**src/rtl/dot_product_accumulator_if.sv**
```systemverilog
// Handshake bundle between the multiplier front end, the accumulator and
// the downstream result consumer.
interface dot_product_accumulator_if #(
  parameter int unsigned ACC_W = 12
);
  logic             clr;
  logic             in_valid;
  logic             in_ready;
  logic [7:0]       in_product;
  logic             out_valid;
  logic             out_ready;
  logic [ACC_W-1:0] out_sum;
  logic             out_ovf;
  logic [4:0]       term_cnt;

  // Accumulator side
  modport slave (
    input  clr, in_valid, in_product, out_ready,
    output in_ready, out_valid, out_sum, out_ovf, term_cnt
  );

  // Producer / consumer side
  modport master (
    output clr, in_valid, in_product, out_ready,
    input  in_ready, out_valid, out_sum, out_ovf, term_cnt
  );
endinterface

```
**src/rtl/dot_product_accumulator.sv**
```systemverilog
// Sums groups of N_TERMS unsigned 8-bit products into an ACC_W-bit result
// with a sticky overflow flag, presented on a valid/ready output.
module dot_product_accumulator #(
  parameter int unsigned N_TERMS = 4,
  parameter int unsigned ACC_W   = 12
) (
  input  logic                       clk,
  input  logic                       rst,
  dot_product_accumulator_if.slave   bus
);

  typedef enum logic {ST_ACC, ST_DONE} state_t;

  localparam logic [4:0] LAST = 5'(N_TERMS - 1);

  state_t           state_q, state_d;
  logic [ACC_W-1:0] acc_q, acc_d;
  logic [4:0]       cnt_q, cnt_d;
  logic             ovf_q, ovf_d;
  logic             out_valid_q, out_valid_d;
  logic [ACC_W-1:0] out_sum_q, out_sum_d;
  logic             out_ovf_q, out_ovf_d;

  logic             in_ready;
  logic             accept;
  logic [ACC_W:0]   sum;

  // Ready, accept qualification and the widened add (bit ACC_W is the carry)
  always_comb begin
    in_ready = (state_q == ST_ACC) | bus.out_ready;
    accept   = bus.in_valid & in_ready & ~bus.clr;
    sum      = {1'b0, acc_q} + {{(ACC_W - 7){1'b0}}, bus.in_product};
  end

  // Next-state logic; acc and cnt are always zero in DONE, so a product
  // accepted there flows through the same path as a first term in ACC,
  // which also covers the N_TERMS==1 back-to-back completion case.
  always_comb begin
    state_d     = state_q;
    acc_d       = acc_q;
    cnt_d       = cnt_q;
    ovf_d       = ovf_q;
    out_valid_d = out_valid_q;
    out_sum_d   = out_sum_q;
    out_ovf_d   = out_ovf_q;

    if (state_q == ST_DONE && bus.out_ready) begin
      out_valid_d = 1'b0;
      state_d     = ST_ACC;
    end

    if (bus.clr) begin
      acc_d = '0;
      cnt_d = '0;
      ovf_d = 1'b0;
    end else if (accept) begin
      if (cnt_q == LAST) begin
        out_sum_d   = sum[ACC_W-1:0];
        out_ovf_d   = ovf_q | sum[ACC_W];
        out_valid_d = 1'b1;
        acc_d       = '0;
        cnt_d       = '0;
        ovf_d       = 1'b0;
        state_d     = ST_DONE;
      end else begin
        acc_d = sum[ACC_W-1:0];
        cnt_d = cnt_q + 5'd1;
        ovf_d = ovf_q | sum[ACC_W];
      end
    end
  end

  // State and datapath registers
  always_ff @(posedge clk or posedge rst) begin
    if (rst) begin
      state_q     <= ST_ACC;
      acc_q       <= '0;
      cnt_q       <= '0;
      ovf_q       <= 1'b0;
      out_valid_q <= 1'b0;
      out_sum_q   <= '0;
      out_ovf_q   <= 1'b0;
    end else begin
      state_q     <= state_d;
      acc_q       <= acc_d;
      cnt_q       <= cnt_d;
      ovf_q       <= ovf_d;
      out_valid_q <= out_valid_d;
      out_sum_q   <= out_sum_d;
      out_ovf_q   <= out_ovf_d;
    end
  end

  // Output drive
  always_comb begin
    bus.in_ready  = in_ready;
    bus.out_valid = out_valid_q;
    bus.out_sum   = out_sum_q;
    bus.out_ovf   = out_ovf_q;
    bus.term_cnt  = cnt_q;
  end

endmodule

```
**src/flat_wrapper.sv**
```systemverilog
// flat-port wrapper written by rule: the top's interface ports become plain ports
module dot_product_accumulator_flat 
#(
  parameter int unsigned N_TERMS = 4,
  parameter int unsigned ACC_W   = 12
)
  (clk, rst, bus_clr, bus_in_valid, bus_in_product, bus_out_ready, bus_in_ready, bus_out_valid, bus_out_sum, bus_out_ovf, bus_term_cnt);
  dot_product_accumulator_if #(.ACC_W(ACC_W)) bus_i ();
  input  logic clk;
  input  logic rst;
  input wire logic [$bits(bus_i.clr)-1:0] bus_clr;
  input wire logic [$bits(bus_i.in_valid)-1:0] bus_in_valid;
  input wire logic [$bits(bus_i.in_product)-1:0] bus_in_product;
  input wire logic [$bits(bus_i.out_ready)-1:0] bus_out_ready;
  output wire logic [$bits(bus_i.in_ready)-1:0] bus_in_ready;
  output wire logic [$bits(bus_i.out_valid)-1:0] bus_out_valid;
  output wire logic [$bits(bus_i.out_sum)-1:0] bus_out_sum;
  output wire logic [$bits(bus_i.out_ovf)-1:0] bus_out_ovf;
  output wire logic [$bits(bus_i.term_cnt)-1:0] bus_term_cnt;
  assign bus_i.clr = bus_clr;
  assign bus_i.in_valid = bus_in_valid;
  assign bus_i.in_product = bus_in_product;
  assign bus_i.out_ready = bus_out_ready;
  assign bus_in_ready = bus_i.in_ready;
  assign bus_out_valid = bus_i.out_valid;
  assign bus_out_sum = bus_i.out_sum;
  assign bus_out_ovf = bus_i.out_ovf;
  assign bus_term_cnt = bus_i.term_cnt;
  dot_product_accumulator #(.N_TERMS(N_TERMS), .ACC_W(ACC_W)) u_core (.clk(clk), .rst(rst), .bus(bus_i));
endmodule
```
**config.mk**
```make
export PLATFORM = asap7
export DESIGN_NAME = dot_product_accumulator_flat
export DESIGN_NICKNAME = d
export VERILOG_FILES = /design/src/rtl/dot_product_accumulator_if.sv /design/src/rtl/dot_product_accumulator.sv /design/src/flat_wrapper.sv
export SDC_FILE = /design/constraint.sdc
export NUM_CORES = 1
export LEC_CHECK = 0
export BUFFER_PORTS_ARGS = -buffer_cell BUFx2_ASAP7_75t_R
export CAP_MARGIN = 0
export CORE_MARGIN = 1.5
export CORE_UTILIZATION = 53
export CORNER = BC
export CTS_CLUSTER_DIAMETER = 8
export DETAILED_ROUTE_END_ITERATION = 10
export PLACE_DENSITY = 0.78
export REMOVE_ABC_BUFFERS = 1
export SYNTH_ARGS = -nofsm -noshare
export SYNTH_HDL_FRONTEND = slang
export SYNTH_SLANG_ARGS = --single-unit
```
**constraint.sdc**
```tcl
# times in ps, capacitances in fF
create_clock -name clk -period 216 [get_ports clk]
set_input_delay 32.4 -clock clk [delete_from_list [all_inputs] [get_ports clk]]
set_output_delay 32.4 -clock clk [all_outputs]
set_load 1 [all_outputs]
```
* Word-level counts from Yosys, hierarchy flattened *
Cells that the tools add are included.

word-level totals
  register bits after elaboration = 33
  latch bits = 0
  RAM bits = 0
  ROM bits = 0
  bits of input ports = 13
  output and inout port bits = 20
  word-level logic and storage cells = 36
  memories = 0

cells by class
  $add $sub $neg = 2
  multiply operators = 0
  divide/modulo/power cells = 0
  magnitude comparators = 0
  equal/unequal tests = 1
  shift-type cells = 0
  multiplexer cells = 17
  bitwise operators = 6
  reductions and logical operators = 3

operators with widths
  cell                                                             count
  12-bit 2-to-1 mux                                                3
  5-bit 2-to-1 mux                                                 3
  12-bit by 8-bit adder with 13-bit output                         1
  1-bit 2-to-1 mux                                                 11
  5-bit by 1-bit adder with 5-bit output, second input constant    1
  5-bit by 2-bit == test with 1-bit output, second input constant  1
  3-bit AND reduction                                              1
  1-bit AND                                                        2
  1-bit inverter                                                   2
  1-bit bitwise OR                                                 2
  2-bit nonzero test                                               1
  1-bit logical AND                                                1

* Depth between registers and ports, before layout *
Gate-level depths: netlist of the first run.

  depth after elaboration = 6
  depth in mapped cells = 9
  mapped depth without buffers = 9

* Worst setup path after synthesis of the first run *
Ideal clock, no wire load.

  path kind = reg-to-reg
  start = register u_core.acc_q[0]
  end = register u_core.out_sum_q[6] (netlist: u_core.bus.out_sum[6])
  library setup time = 5.9 ps
  data arrival time = 230.7 ps
  required time = 210.1 ps
  slack = -20.6 ps
  stages on the path, launching flop included = 10
  cells stage by stage = DFFASRHQNx1 INVx1 AND2x2 FAx1 INVx1 MAJx2 MAJx2 AO221x1 OR3x1 OA211x2

between the ends
  longest elaborated chain between the ends = 1

RTL lines
  element                                   RTL line                       source
  start, declared                           dot_product_accumulator.sv:17  logic [ACC_W-1:0] acc_q, acc_d;
  start signal, assigned                    dot_product_accumulator.sv:77  acc_q <= '0;
  start signal, assigned                    dot_product_accumulator.sv:85  acc_q <= acc_d;
  12-bit by 8-bit adder with 13-bit output  dot_product_accumulator.sv:32  sum = {1'b0, acc_q} + {{(ACC_W - 7){1'b0}}, bus.in_product};
  end signal, assigned                      dot_product_accumulator.sv:89  out_sum_q <= out_sum_d;
  end, declared                             dot_product_accumulator.sv:21  logic [ACC_W-1:0] out_sum_q, out_sum_d;

Every way passes these cells.
A chain may end at the register's enable or synchronous reset.

* Worst setup path after layout of the first run *
Same ends and word-level chain as after synthesis.

==> results of run 1 <==
==> worst min path at each step <==
| stage | startpoint | endpoint | slack [ps] | depth (start not counted) |
|---|---|---|---|---|
| floorplan | bus_clr | u_core.bus.term_cnt[2]$_DFFE_PP0P_ | 28 | 1 |
| finish | bus_clr | u_core.bus.term_cnt[2]$_DFFE_PP0P_ | 7 | 2 |
| CTS | bus_clr | u_core.bus.term_cnt[2]$_DFFE_PP0P_ | 6 | 2 |
| global route | bus_clr | u_core.bus.term_cnt[2]$_DFFE_PP0P_ | 5 | 2 |
| detailed placement | u_core.bus.out_sum[8]$_DFFE_PP0P_ | u_core.bus.out_sum[8]$_DFFE_PP0P_ | 46 | 1 |
| global placement | u_core.bus.out_sum[8]$_DFFE_PP0P_ | u_core.bus.out_sum[8]$_DFFE_PP0P_ | 45 | 1 |
==> power by group <==
part	internal, mW	total (mW)	switching (mW)	leakage [nW]
clock	0.0578	0.134	0.0757	0.413
sequential	0.247	0.279	0.0325	3.54
combinational	0.232	0.437	0.206	17.9
==> sequential cells by signal (all words and copies together) (netlist names) <==
register,cells
u_core.acc_q,12
u_core.bus.out_sum,12
u_core.bus.term_cnt,5
u_core.bus.out_ovf,1
u_core.bus.out_valid,1
u_core.ovf_q,1
u_core.state_q,1
==> synth_stat cells (all sizes together) (2+ instances only) <==
library cell  count
BUF               8
AOI211            4
AO221             2
OA31              3
AND3             16
OA21              8
MAJ               6
AND2             14
NOR3              2
XNOR2            13
AND4              6
OR2               6
AO22              3
NOR2              7
AO32              4
AO211             2
OAI21             4
OA211             5
AO21             19
AND5              2
AOI21             2
INV              41
XOR2              3
OR3               8
NAND2            10
DFFASRHQN        33
==> critical path, stage by stage, from the launching register on <==
cell and delay (ps):
DFFASRHQNx1 46, INVx1 10, AND2x2 17, FAx1 19, INVx1 9, MAJx2 19
MAJx2 20, AO221x2 29, OR3x1 21, OA211x2 25
==> what timing repair did <==
| item | in CTS | in global routing |
|---|---|---|
| hold buffers | 0 | 0 |
| setup buffers | 3 | 0 |
| gates resized for setup | 2 | 0 |
| endpoints found under the setup margin | 11 | 12 |
| pin swaps | 11 | 10 |
==> metal layers <==
metal | vias up | GRT usage, % | routed length (um)
M1 | 947 | - | -
M2 | 1328 | 14.5 | 244
M3 | 132 | 12.5 | 303
M4 | 17 | 3.14 | 66
M5 | 0 | 1.60 | 16
M6 | 0 | 0 | 0
M7 | - | 0 | 0
==> final cells by class <==
cell class | instances | area, um^2 | share of cell area, %
tie | 33 | 1.44 | 3.56
tap | 56 | 1.63 | 4.02
multi-input combinational | 156 | 18.1 | 44.7
sequential | 33 | 12.5 | 30.8
inverter | 41 | 1.88 | 4.63
clock buffer | 7 | 0.612 | 1.51
timing repair buffer | 54 | 4.37 | 10.8
==> logic make-up after synthesis <==
| family | after synthesis | synth area share [%] |
|---|---|---|
| xor gates and xnor gates | 16 | 7.79 |
| AOI/OAI and AO/OA | 61 | 22.7 |
| other | 1 | 0.131 |
| buffers and inverters | 49 | 8.01 |
| and+or+nand+nor | 72 | 20.9 |
| adders and majority gates | 7 | 2.97 |
| DFF | 33 | 37.5 |
==> results_dict.tcl, run 1 <==
set metrics [dict create \
    status "finished, violations left" \
    violations "negative setup slack" \
    htreeDepth 2 \
    final_core_util_pct 68.1 \
    firstDrtPassIters 3 \
    synthFlopType "DFFASRHQNx1" \
    drc 0 \
    path_clk_slew_ps 22 \
    reg2reg_depth 9 \
    postRouteAntennaNets 0 \
    fmax_mhz 4540 \
    rsz0062_at_grt "true" \
    grt_pass1_wl_um 1020 \
    layout.cells.most_common "INVx1" \
    r2r_setup_slack_ps -4 \
    io_pins 33 \
    wl_per_cell_um 1.66 \
    synth_cell_types 43 \
    synth_warnings 1 \
    grt-ovfl-total 0 \
    grt_use_total_pct 6.50 \
    grt_pass1_vias 2204 \
    tightestPinTransition_ps 76.1 \
    crit_type "reg2reg" \
    layout-drive-gt1-share_pct 39.5 \
    insertion_delay_ps 37 \
    dp.cells 370 \
    p_total_uw 850 \
    layout_common_cells "39 x INVx1, 38 x BUFx2, 33 x DFFASRHQNx1, 33 x TIEHIx1, 20 x BUFx3" \
    via_per_inst 6.38 \
    crit_required_ps 250 \
    crit_arrival_ps 254 \
    cts_tree "built" \
    synth_top_area_share_pct 37.5 \
    start_util_pct 55.9 \
    dieArea_um2 119 \
    relSlewSlack_pct 76.2 \
    fin_crit_ps 220 \
    rr_endpoint "u_core.bus.out_sum[6]$_DFFE_PP0P_" \
    rows 28 \
    skew_ps 2.58 \
    worstReg2RegStart "u_core.acc_q[0]$_DFFE_PP0P_" \
    fp.coreArea_um2 59.6 \
    die_x_um 10.9 \
    power_density_nw_per_um2 20900 \
    num_vias 2424 \
    clockRootBuffer "BUFx2" \
    fin_nets 338 \
    endpoint "u_core.bus.out_sum[6]$_DFFE_PP0P_" \
    place_area_um2 39.7 \
    final_cells 380 \
    clock_sinks 33 \
    syn_inst 239 \
    ys_ff_latch 33 \
    drtIter0Drc 60 \
    hold_path.class "in2reg" \
    grt_max_degree 34 \
    setup_viol 5 \
    pre_cts_ws_ps -9.96 \
    fin_crit_sh_pct 102 \
    portBuffers 32 \
    crit_path_end_kind "flip-flop" \
    fin_ws_ps -4.21 \
    place_hpwl_um 479 \
    area_delta_synth_final_pct 21.8 \
    whs_ps 6.90 \
    clockBufferDepth 2 \
    dieHeight_um 10.9 \
    routed_wl_um 630 \
    setup-tns-final_ps -10.6 \
    yosysSeqAreaShare_pct 37.5 \
    gp_congestion 0.553 \
    num_antenna_cells 0 \
    power_leakage_nw 21.8 \
    critPathLaunch "u_core.acc_q[0]$_DFFE_PP0P_" \
    avgSynthCellArea_um2 0.139 \
    irDropWorstVdd_v 0.00441 \
    design_area_um2 40.6 \
    hold_viol_final 0 \
    synth_area_um2 33.3 \
    maxSlewViolCount 0 \
    drv_cap 0 \
    synthArstFlopShare_pct 100 \
    critPathMaxFanout 4 \
    cts_made_buffers 5 \
    num-fill-cells 317 \
    synth.area.top_cells "DFFASRHQNx1 38%, XNOR2x2 5.3%, INVx1 5.1%" \
    yosysTopAreaCell "DFFASRHQNx1" \
    crit_path_start_kind "flip-flop" \
]
Power figures use the tool's default switching activity.
==> run 2, diff against run 1 <==
CTS_BUF_LIST = BUFx16f_ASAP7_75t_R   (was unset)
==> run 2 against run 1 <==
The run still ends with negative setup slack unresolved. Count of clock-buffer cells in the layout is 2 lower. Largest cell class unchanged. Sequential share of layout area shrank 0.81 points. Combinational power barely moved. Via count fell by 1.2%.
==> results_dict.tcl, run 2 (synthesized netlist as in run 1, its figures left out) <==
set metrics [dict create \
    area_delta_synth_final_pct 25.1 \
    layout-drive-gt1-share_pct 39.2 \
    rows 28 \
    p_seq_share_pct 27.4 \
    violations "negative setup slack" \
    fp.coreArea_um2 59.6 \
    gp_congestion 0.553 \
    firstDrtPassIters 4 \
    grt_use_total_pct 6.51 \
    htreeDepth 2 \
    layout_common_cells "40 x INVx1, 33 x DFFASRHQNx1, 33 x TIEHIx1" \
    insertion_delay_ps 32 \
    whs_ps 15.8 \
    dp.cells 370 \
    crit_required_ps 242 \
    drc 0 \
    clockRootBuffer "BUFx16f" \
    grt_pass1_wl_um 1020 \
    num_antenna_cells 0 \
    final_cells 380 \
    critPathMaxFanout 4 \
    switching_share_pct 32.8 \
    comb_power_share_pct 42.5 \
    power_leakage_nw 23.1 \
    crit_arrival_ps 244 \
    hold_path.class "in2reg" \
    grt_max_degree 34 \
    clock_power_share_pct 30.1 \
    fmax_mhz 4580 \
    skew_ps 2.65 \
    via_per_inst 6.30 \
    wl_per_cell_um 1.68 \
    p_int_uw 694 \
    dieHeight_um 10.9 \
    dieArea_um2 119 \
    clock_sinks 33 \
    power_density_nw_per_um2 24800 \
    rsz0062_at_grt "true" \
    cts_tree "built" \
    fin_crit_ps 218 \
    start_util_pct 55.9 \
    portBuffers 32 \
    cts_made_buffers 5 \
    crit_type "reg2reg" \
    fin_ws_ps -2.23 \
    routed_wl_um 638 \
    drv_cap 0 \
    fin_nets 338 \
    r2r_setup_slack_ps -2 \
    p_sw_uw 338 \
    place_hpwl_um 479 \
    io_pins 33 \
    num_vias 2394 \
    tightestPinTransition_ps 75.7 \
    drtIter0Drc 44 \
    postRouteAntennaNets 0 \
    grt_pass1_vias 2203 \
    clockBufferDepth 2 \
    grt-ovfl-total 0 \
    irDropWorstVdd_v 0.00576 \
    relSlewSlack_pct 76.3 \
    setup_viol 2 \
    hold_viol_final 0 \
    crit_path_start_kind "flip-flop" \
    layout.cells.most_common "INVx1" \
    path_clk_slew_ps 8 \
    status "finished, violations left" \
    die_x_um 10.9 \
    maxSlewViolCount 0 \
    p_total_mw 1.03 \
    cts_hold_buf 0 \
    fin_crit_sh_pct 101 \
    crit_path_end_kind "flip-flop" \
]
[run 2: cell types whose count changed in the layout (fill, tap and decap cells not counted), sizes merged]
| cell | before | now |
|---|---|---|
| BUF | 61 | 59 |
| INV | 41 | 43 |
[run 2: layout make-up]
type / count / area (um^2)
timing repair buffer: 54 / 4.37
clock inverter: 2 / 0.102
multi-input combinational: 156 / 18.1
sequential: 33 / 12.5
tie: 33 / 1.44
clock buffer: 5 / 1.60
tap: 56 / 1.63
fill: 314 / 17.9
inverter: 41 / 1.88
[run 2: critical path, stage by stage, from the launching register on]
cell         delay, ps
DFFASRHQNx1         42
INVx1               10
AND2x2              17
FAx1                18
INVx1                9
MAJx2               19
MAJx2               20
AO221x2             29
OR3x1               21
OA211x2             25
[run 2: worst paths after layout]
| check | start | cells after the start | to |
|---|---|---|---|
| worst min register to register | u_core.bus.out_sum[8]$_DFFE_PP0P_ | 1 | u_core.bus.out_sum[8]$_DFFE_PP0P_ |
| worst max register to register | u_core.acc_q[0]$_DFFE_PP0P_ | 9 | u_core.bus.out_sum[6]$_DFFE_PP0P_ |
| worst min-delay path | bus_clr | 2 | u_core.bus.term_cnt[2]$_DFFE_PP0P_ |
| min in group asynchronous | rst | 3 | u_core.bus.out_sum[0]$_DFFE_PP0P_ |
| max in group asynchronous | rst | 3 | u_core.acc_q[6]$_DFFE_PP0P_ |
| worst max-delay path | u_core.acc_q[0]$_DFFE_PP0P_ | 9 | u_core.bus.out_sum[6]$_DFFE_PP0P_ |
[run 2: metrics by stage]
stage | util (%) | setup slack (ps) | cell area (um^2) | setup TNS [ps]
CTS | 69.6 | -3.13 | 41.5 | -6.17
floorplan | - | -20.9 | 33.9 | -115
global route | 69.9 | -8.04 | 41.7 | -35.4
detailed placement | 66.6 | -9.96 | 39.7 | -55.5
global placement | 66.6 | -7.07 | 39.7 | -31.2
finish | 69.9 | -2.23 | 41.7 | -4.13
[run 2: timing repair]
item	4_1_cts	5_1_grt
pin swaps	7	8
cloned	0	0
resized for setup	2	0
endpoints found under the setup margin	10	8
hold endpoints to repair	0	0
setup buffers	1	2
[run 2: power groups by stage]
stage | logic [mW] | clock network, mW | registers, mW
6_report | 0.438 | 0.311 | 0.283
5_1_grt | 0.458 | 0.321 | 0.286
4_1_cts | 0.435 | 0.313 | 0.283
3_5_place_dp | 0.431 | 0 | 0.285
3_3_place_gp | 0.427 | 0 | 0.285
2_1_floorplan | 0.319 | 0 | 0.290
[run 2: layer usage]
| layer | wire (um) | vias to the layer above | GRT usage [%] | part of all wire [%] |
|---|---|---|---|---|
| M3 | 313 | 124 | 12.9 | 49 |
| M2 | 243 | 1308 | 14.1 | 38 |
| M6 | 0 | 0 | 0 | 0 |
| M4 | 64 | 17 | 3.04 | 10 |
| M1 | - | 945 | - | - |
| M7 | 0 | - | 0 | 0 |
| M5 | 16 | 0 | 1.71 | 2.5 |
==> run 3, diff against run 2 <==
ABC_AREA = 1   (was unset)
HOLD_SLACK_MARGIN = 8.0   (was unset)
==> run 3 against run 2 <==
The flow now finishes without violations. Cell count grew 0.79%. Cell area shrank 2.3%. Critical path depth grew 3. Register-to-register slack gained 9 ps. Synthesized area shrank 0.13%. Clock skew shrank 0.67 ps. Worst hold slack gained 4.0 ps. Clock power grew 4%. Total power shrank 19%. Highest routed layer unchanged.
==> results_dict.tcl, run 3 <==
set metrics [dict create \
    r2r_setup_slack_ps 7 \
    fin_crit_ps 209 \
    firstDrtPassIters 3 \
    cts_resized 0 \
    crit_arrival_ps 225 \
    routed_wl_um 560 \
    whs_endpoint "u_core.bus.out_valid$_DFF_PP0_" \
    fin_nets 340 \
    setup_viol 0 \
    synth_warnings 1 \
    io_pins 33 \
    num_antenna_cells 0 \
    rr_endpoint "u_core.acc_q[9]$_DFFE_PP0P_" \
    start_util_pct 55.8 \
    clockRootBuffer "BUFx16f" \
    synth_comb_area_leader "simple AND/OR/NAND/NOR gates" \
    crit_path_start_kind "flip-flop" \
    pre_cts_ws_ps 2.02 \
    cts_made_buffers 5 \
    synth.area.top_cells "DFFASRHQNx1 38%, NOR2x1 6.6%, INVx1 6.0%" \
    grt_max_degree 34 \
    skew_ps 1.98 \
    tightestPinTransition_ps 77.8 \
    critPathLaunch "u_core.acc_q[0]$_DFFE_PP0P_" \
    grt-ovfl-total 0 \
    num_vias 2202 \
    syn_inst 249 \
    rows 28 \
    cts_hold_buf 0 \
    num-fill-cells 330 \
    die_x_um 10.9 \
    layout_common_cells "46 x INVx1, 33 x DFFASRHQNx1, 33 x TIEHIx1" \
    final_core_util_pct 68.3 \
    crit_chain "INVx1, NAND2x1, INVx1, FAx1, INVx1, NAND2x1, AOI21x1, BUFx3, AOI21x1, OAI21x1, NAND2x1, OAI21x1" \
    worstReg2RegStart "u_core.acc_q[0]$_DFFE_PP0P_" \
    dieHeight_um 10.9 \
    fin_crit_sh_pct 96.8 \
    hold_viol_final 0 \
    portBuffers 32 \
    cp_slowest_cell "DFFASRHQNx1" \
    gp_congestion 0.512 \
    synth_top_area_share_pct 37.6 \
    relSlewSlack_pct 75.7 \
    layout.cells.most_common "INVx1" \
    maxSlewViolCount 0 \
    place_hpwl_um 438 \
    postRouteAntennaNets 0 \
    setup-tns-final_ps 0 \
    worstHoldStart "bus_out_ready" \
    cpPeakStageDelay_ps 41 \
    layout-drive-gt1-share_pct 30.0 \
    fp.coreArea_um2 59.6 \
    synthFlopType "DFFASRHQNx1" \
    whs_ps 19.9 \
    avgSynthCellArea_um2 0.134 \
    crit_type "reg2reg" \
    synthXorXnorAreaFrac_pct 6.88 \
    ys_ff_latch 33 \
    htreeDepth 2 \
    crit_required_ps 232 \
    wl_per_cell_um 1.46 \
    hold_path.class "in2reg" \
    netlist_top_cells_count "46 x INVx1, 33 x DFFASRHQNx1, 25 x NOR2x1, 23 x NAND2x1, 15 x AOI21x1" \
    yosysTopAreaCell "DFFASRHQNx1" \
    grt_pass1_vias 2051 \
    reg2reg_depth 12 \
    drc 0 \
    synth-simple-area-share_pct 25.7 \
    synth-compound-area-share_pct 19.3 \
    via_per_inst 5.75 \
    holdPathStages 3 \
    irDropWorstVdd_v 0.00648 \
    power_density_nw_per_um2 20600 \
    grt_pass1_wl_um 926 \
    fin_ws_ps 6.99 \
    synth_cell_types 30 \
    clock_sinks 33 \
    status "complete, no violations" \
    cts_tree "built" \
    path_clk_slew_ps 8 \
    yosysSeqAreaShare_pct 37.6 \
    crit_path_end_kind "flip-flop" \
    p_total_uw 838 \
    area_delta_synth_final_pct 22.3 \
    synthMostInstantiatedCell "INVx1" \
    critPathMaxFanout 4 \
    power_leakage_nw 22.0 \
    synth_fa_ha_area_share_pct 0.613 \
    drtIter0Drc 19 \
    synthArstFlopShare_pct 100 \
    fmax_mhz 4780 \
    insertion_delay_ps 31 \
    clockBufferDepth 2 \
    grt_use_total_pct 5.88 \
    drv_cap 0 \
    dieArea_um2 119 \
    synth_area_um2 33.3 \
]
==> run 3: critical path: cells and delay by family, from the launching register on <==
family / cells / cell delay (ps)
buffers and inverters: 4 / 55
and+or+nand+nor: 3 / 31
AOI/OAI and AO/OA: 4 / 51
DFF: 1 / 41
adders and majority gates: 1 / 13
==> run 3: where the power goes <==
part / switching, mW / internal [mW] / leakage [nW] / total, mW
Combinational: 0.150 / 0.124 / 16.7 / 0.274
Sequential: 0.0249 / 0.217 / 3.55 / 0.242
Clock: 0.106 / 0.216 / 1.76 / 0.322
Total: 0.281 / 0.557 / 22.0 / 0.838
==> run 3: final cells by class <==
type / count / area, um^2 / share of cell area (%)
tie cells: 33 / 1.44 / 3.54
well taps: 56 / 1.63 / 4.01
flip-flops and latches: 33 / 12.5 / 30.7
clock buffers: 5 / 1.60 / 3.94
inverters: 58 / 2.74 / 6.73
repair buffers: 41 / 3.12 / 7.66
clock inverters: 3 / 0.204 / 0.501
multi-input cells: 154 / 17.5 / 42.9
==> run 3: what timing repair did <==
action,4_1_cts,5_1_grt
setup buffers,2,2
endpoints found under the setup margin,2,8
pin swaps,1,8
endpoints found under the hold margin,0,0
==> run 3: worst max-delay path by stage <==
stage	endpoint	slack (ps)
5_1_grt	u_core.acc_q[9]$_DFFE_PP0P_	-0.04
6_report	u_core.acc_q[9]$_DFFE_PP0P_	7
3_3_place_gp	u_core.bus.out_sum[10]$_DFFE_PP0P_	4
2_1_floorplan	u_core.bus.out_sum[10]$_DFFE_PP0P_	4
3_5_place_dp	u_core.bus.out_sum[10]$_DFFE_PP0P_	2
4_1_cts	u_core.acc_q[10]$_DFFE_PP0P_	0.8
==> run 3: per-stage QoR <==
step                      cell area (um^2)  cells
after floorplan                       34.2    278
after global placement                38.6    371
after detailed placement              38.6    371
after CTS                             40.5    381
after global routing                  40.7    383
final                                 40.7    383
==> run 3: cells by family (layout without fill, tap and decap cells) <==
kind of cell / count (synthesis) / count (layout)
DFF: 33 / 33
adders and majority gates: 1 / 1
xor gates and xnor gates: 14 / 14
AOI/OAI and AO/OA: 57 / 57
buffers and inverters: 61 / 107
and+or+nand+nor: 82 / 82
other: 1 / 33
==> run 3: metal layers <==
| layer | up-vias | global-route usage (%) | wire length [um] |
|---|---|---|---|
| M7 | - | 0 | 0 |
| M6 | 0 | 0 | 0 |
| M5 | 0 | 1.91 | 21 |
| M4 | 27 | 1.88 | 37 |
| M3 | 83 | 12.2 | 287 |
| M2 | 1210 | 12.7 | 213 |
| M1 | 882 | - | - |
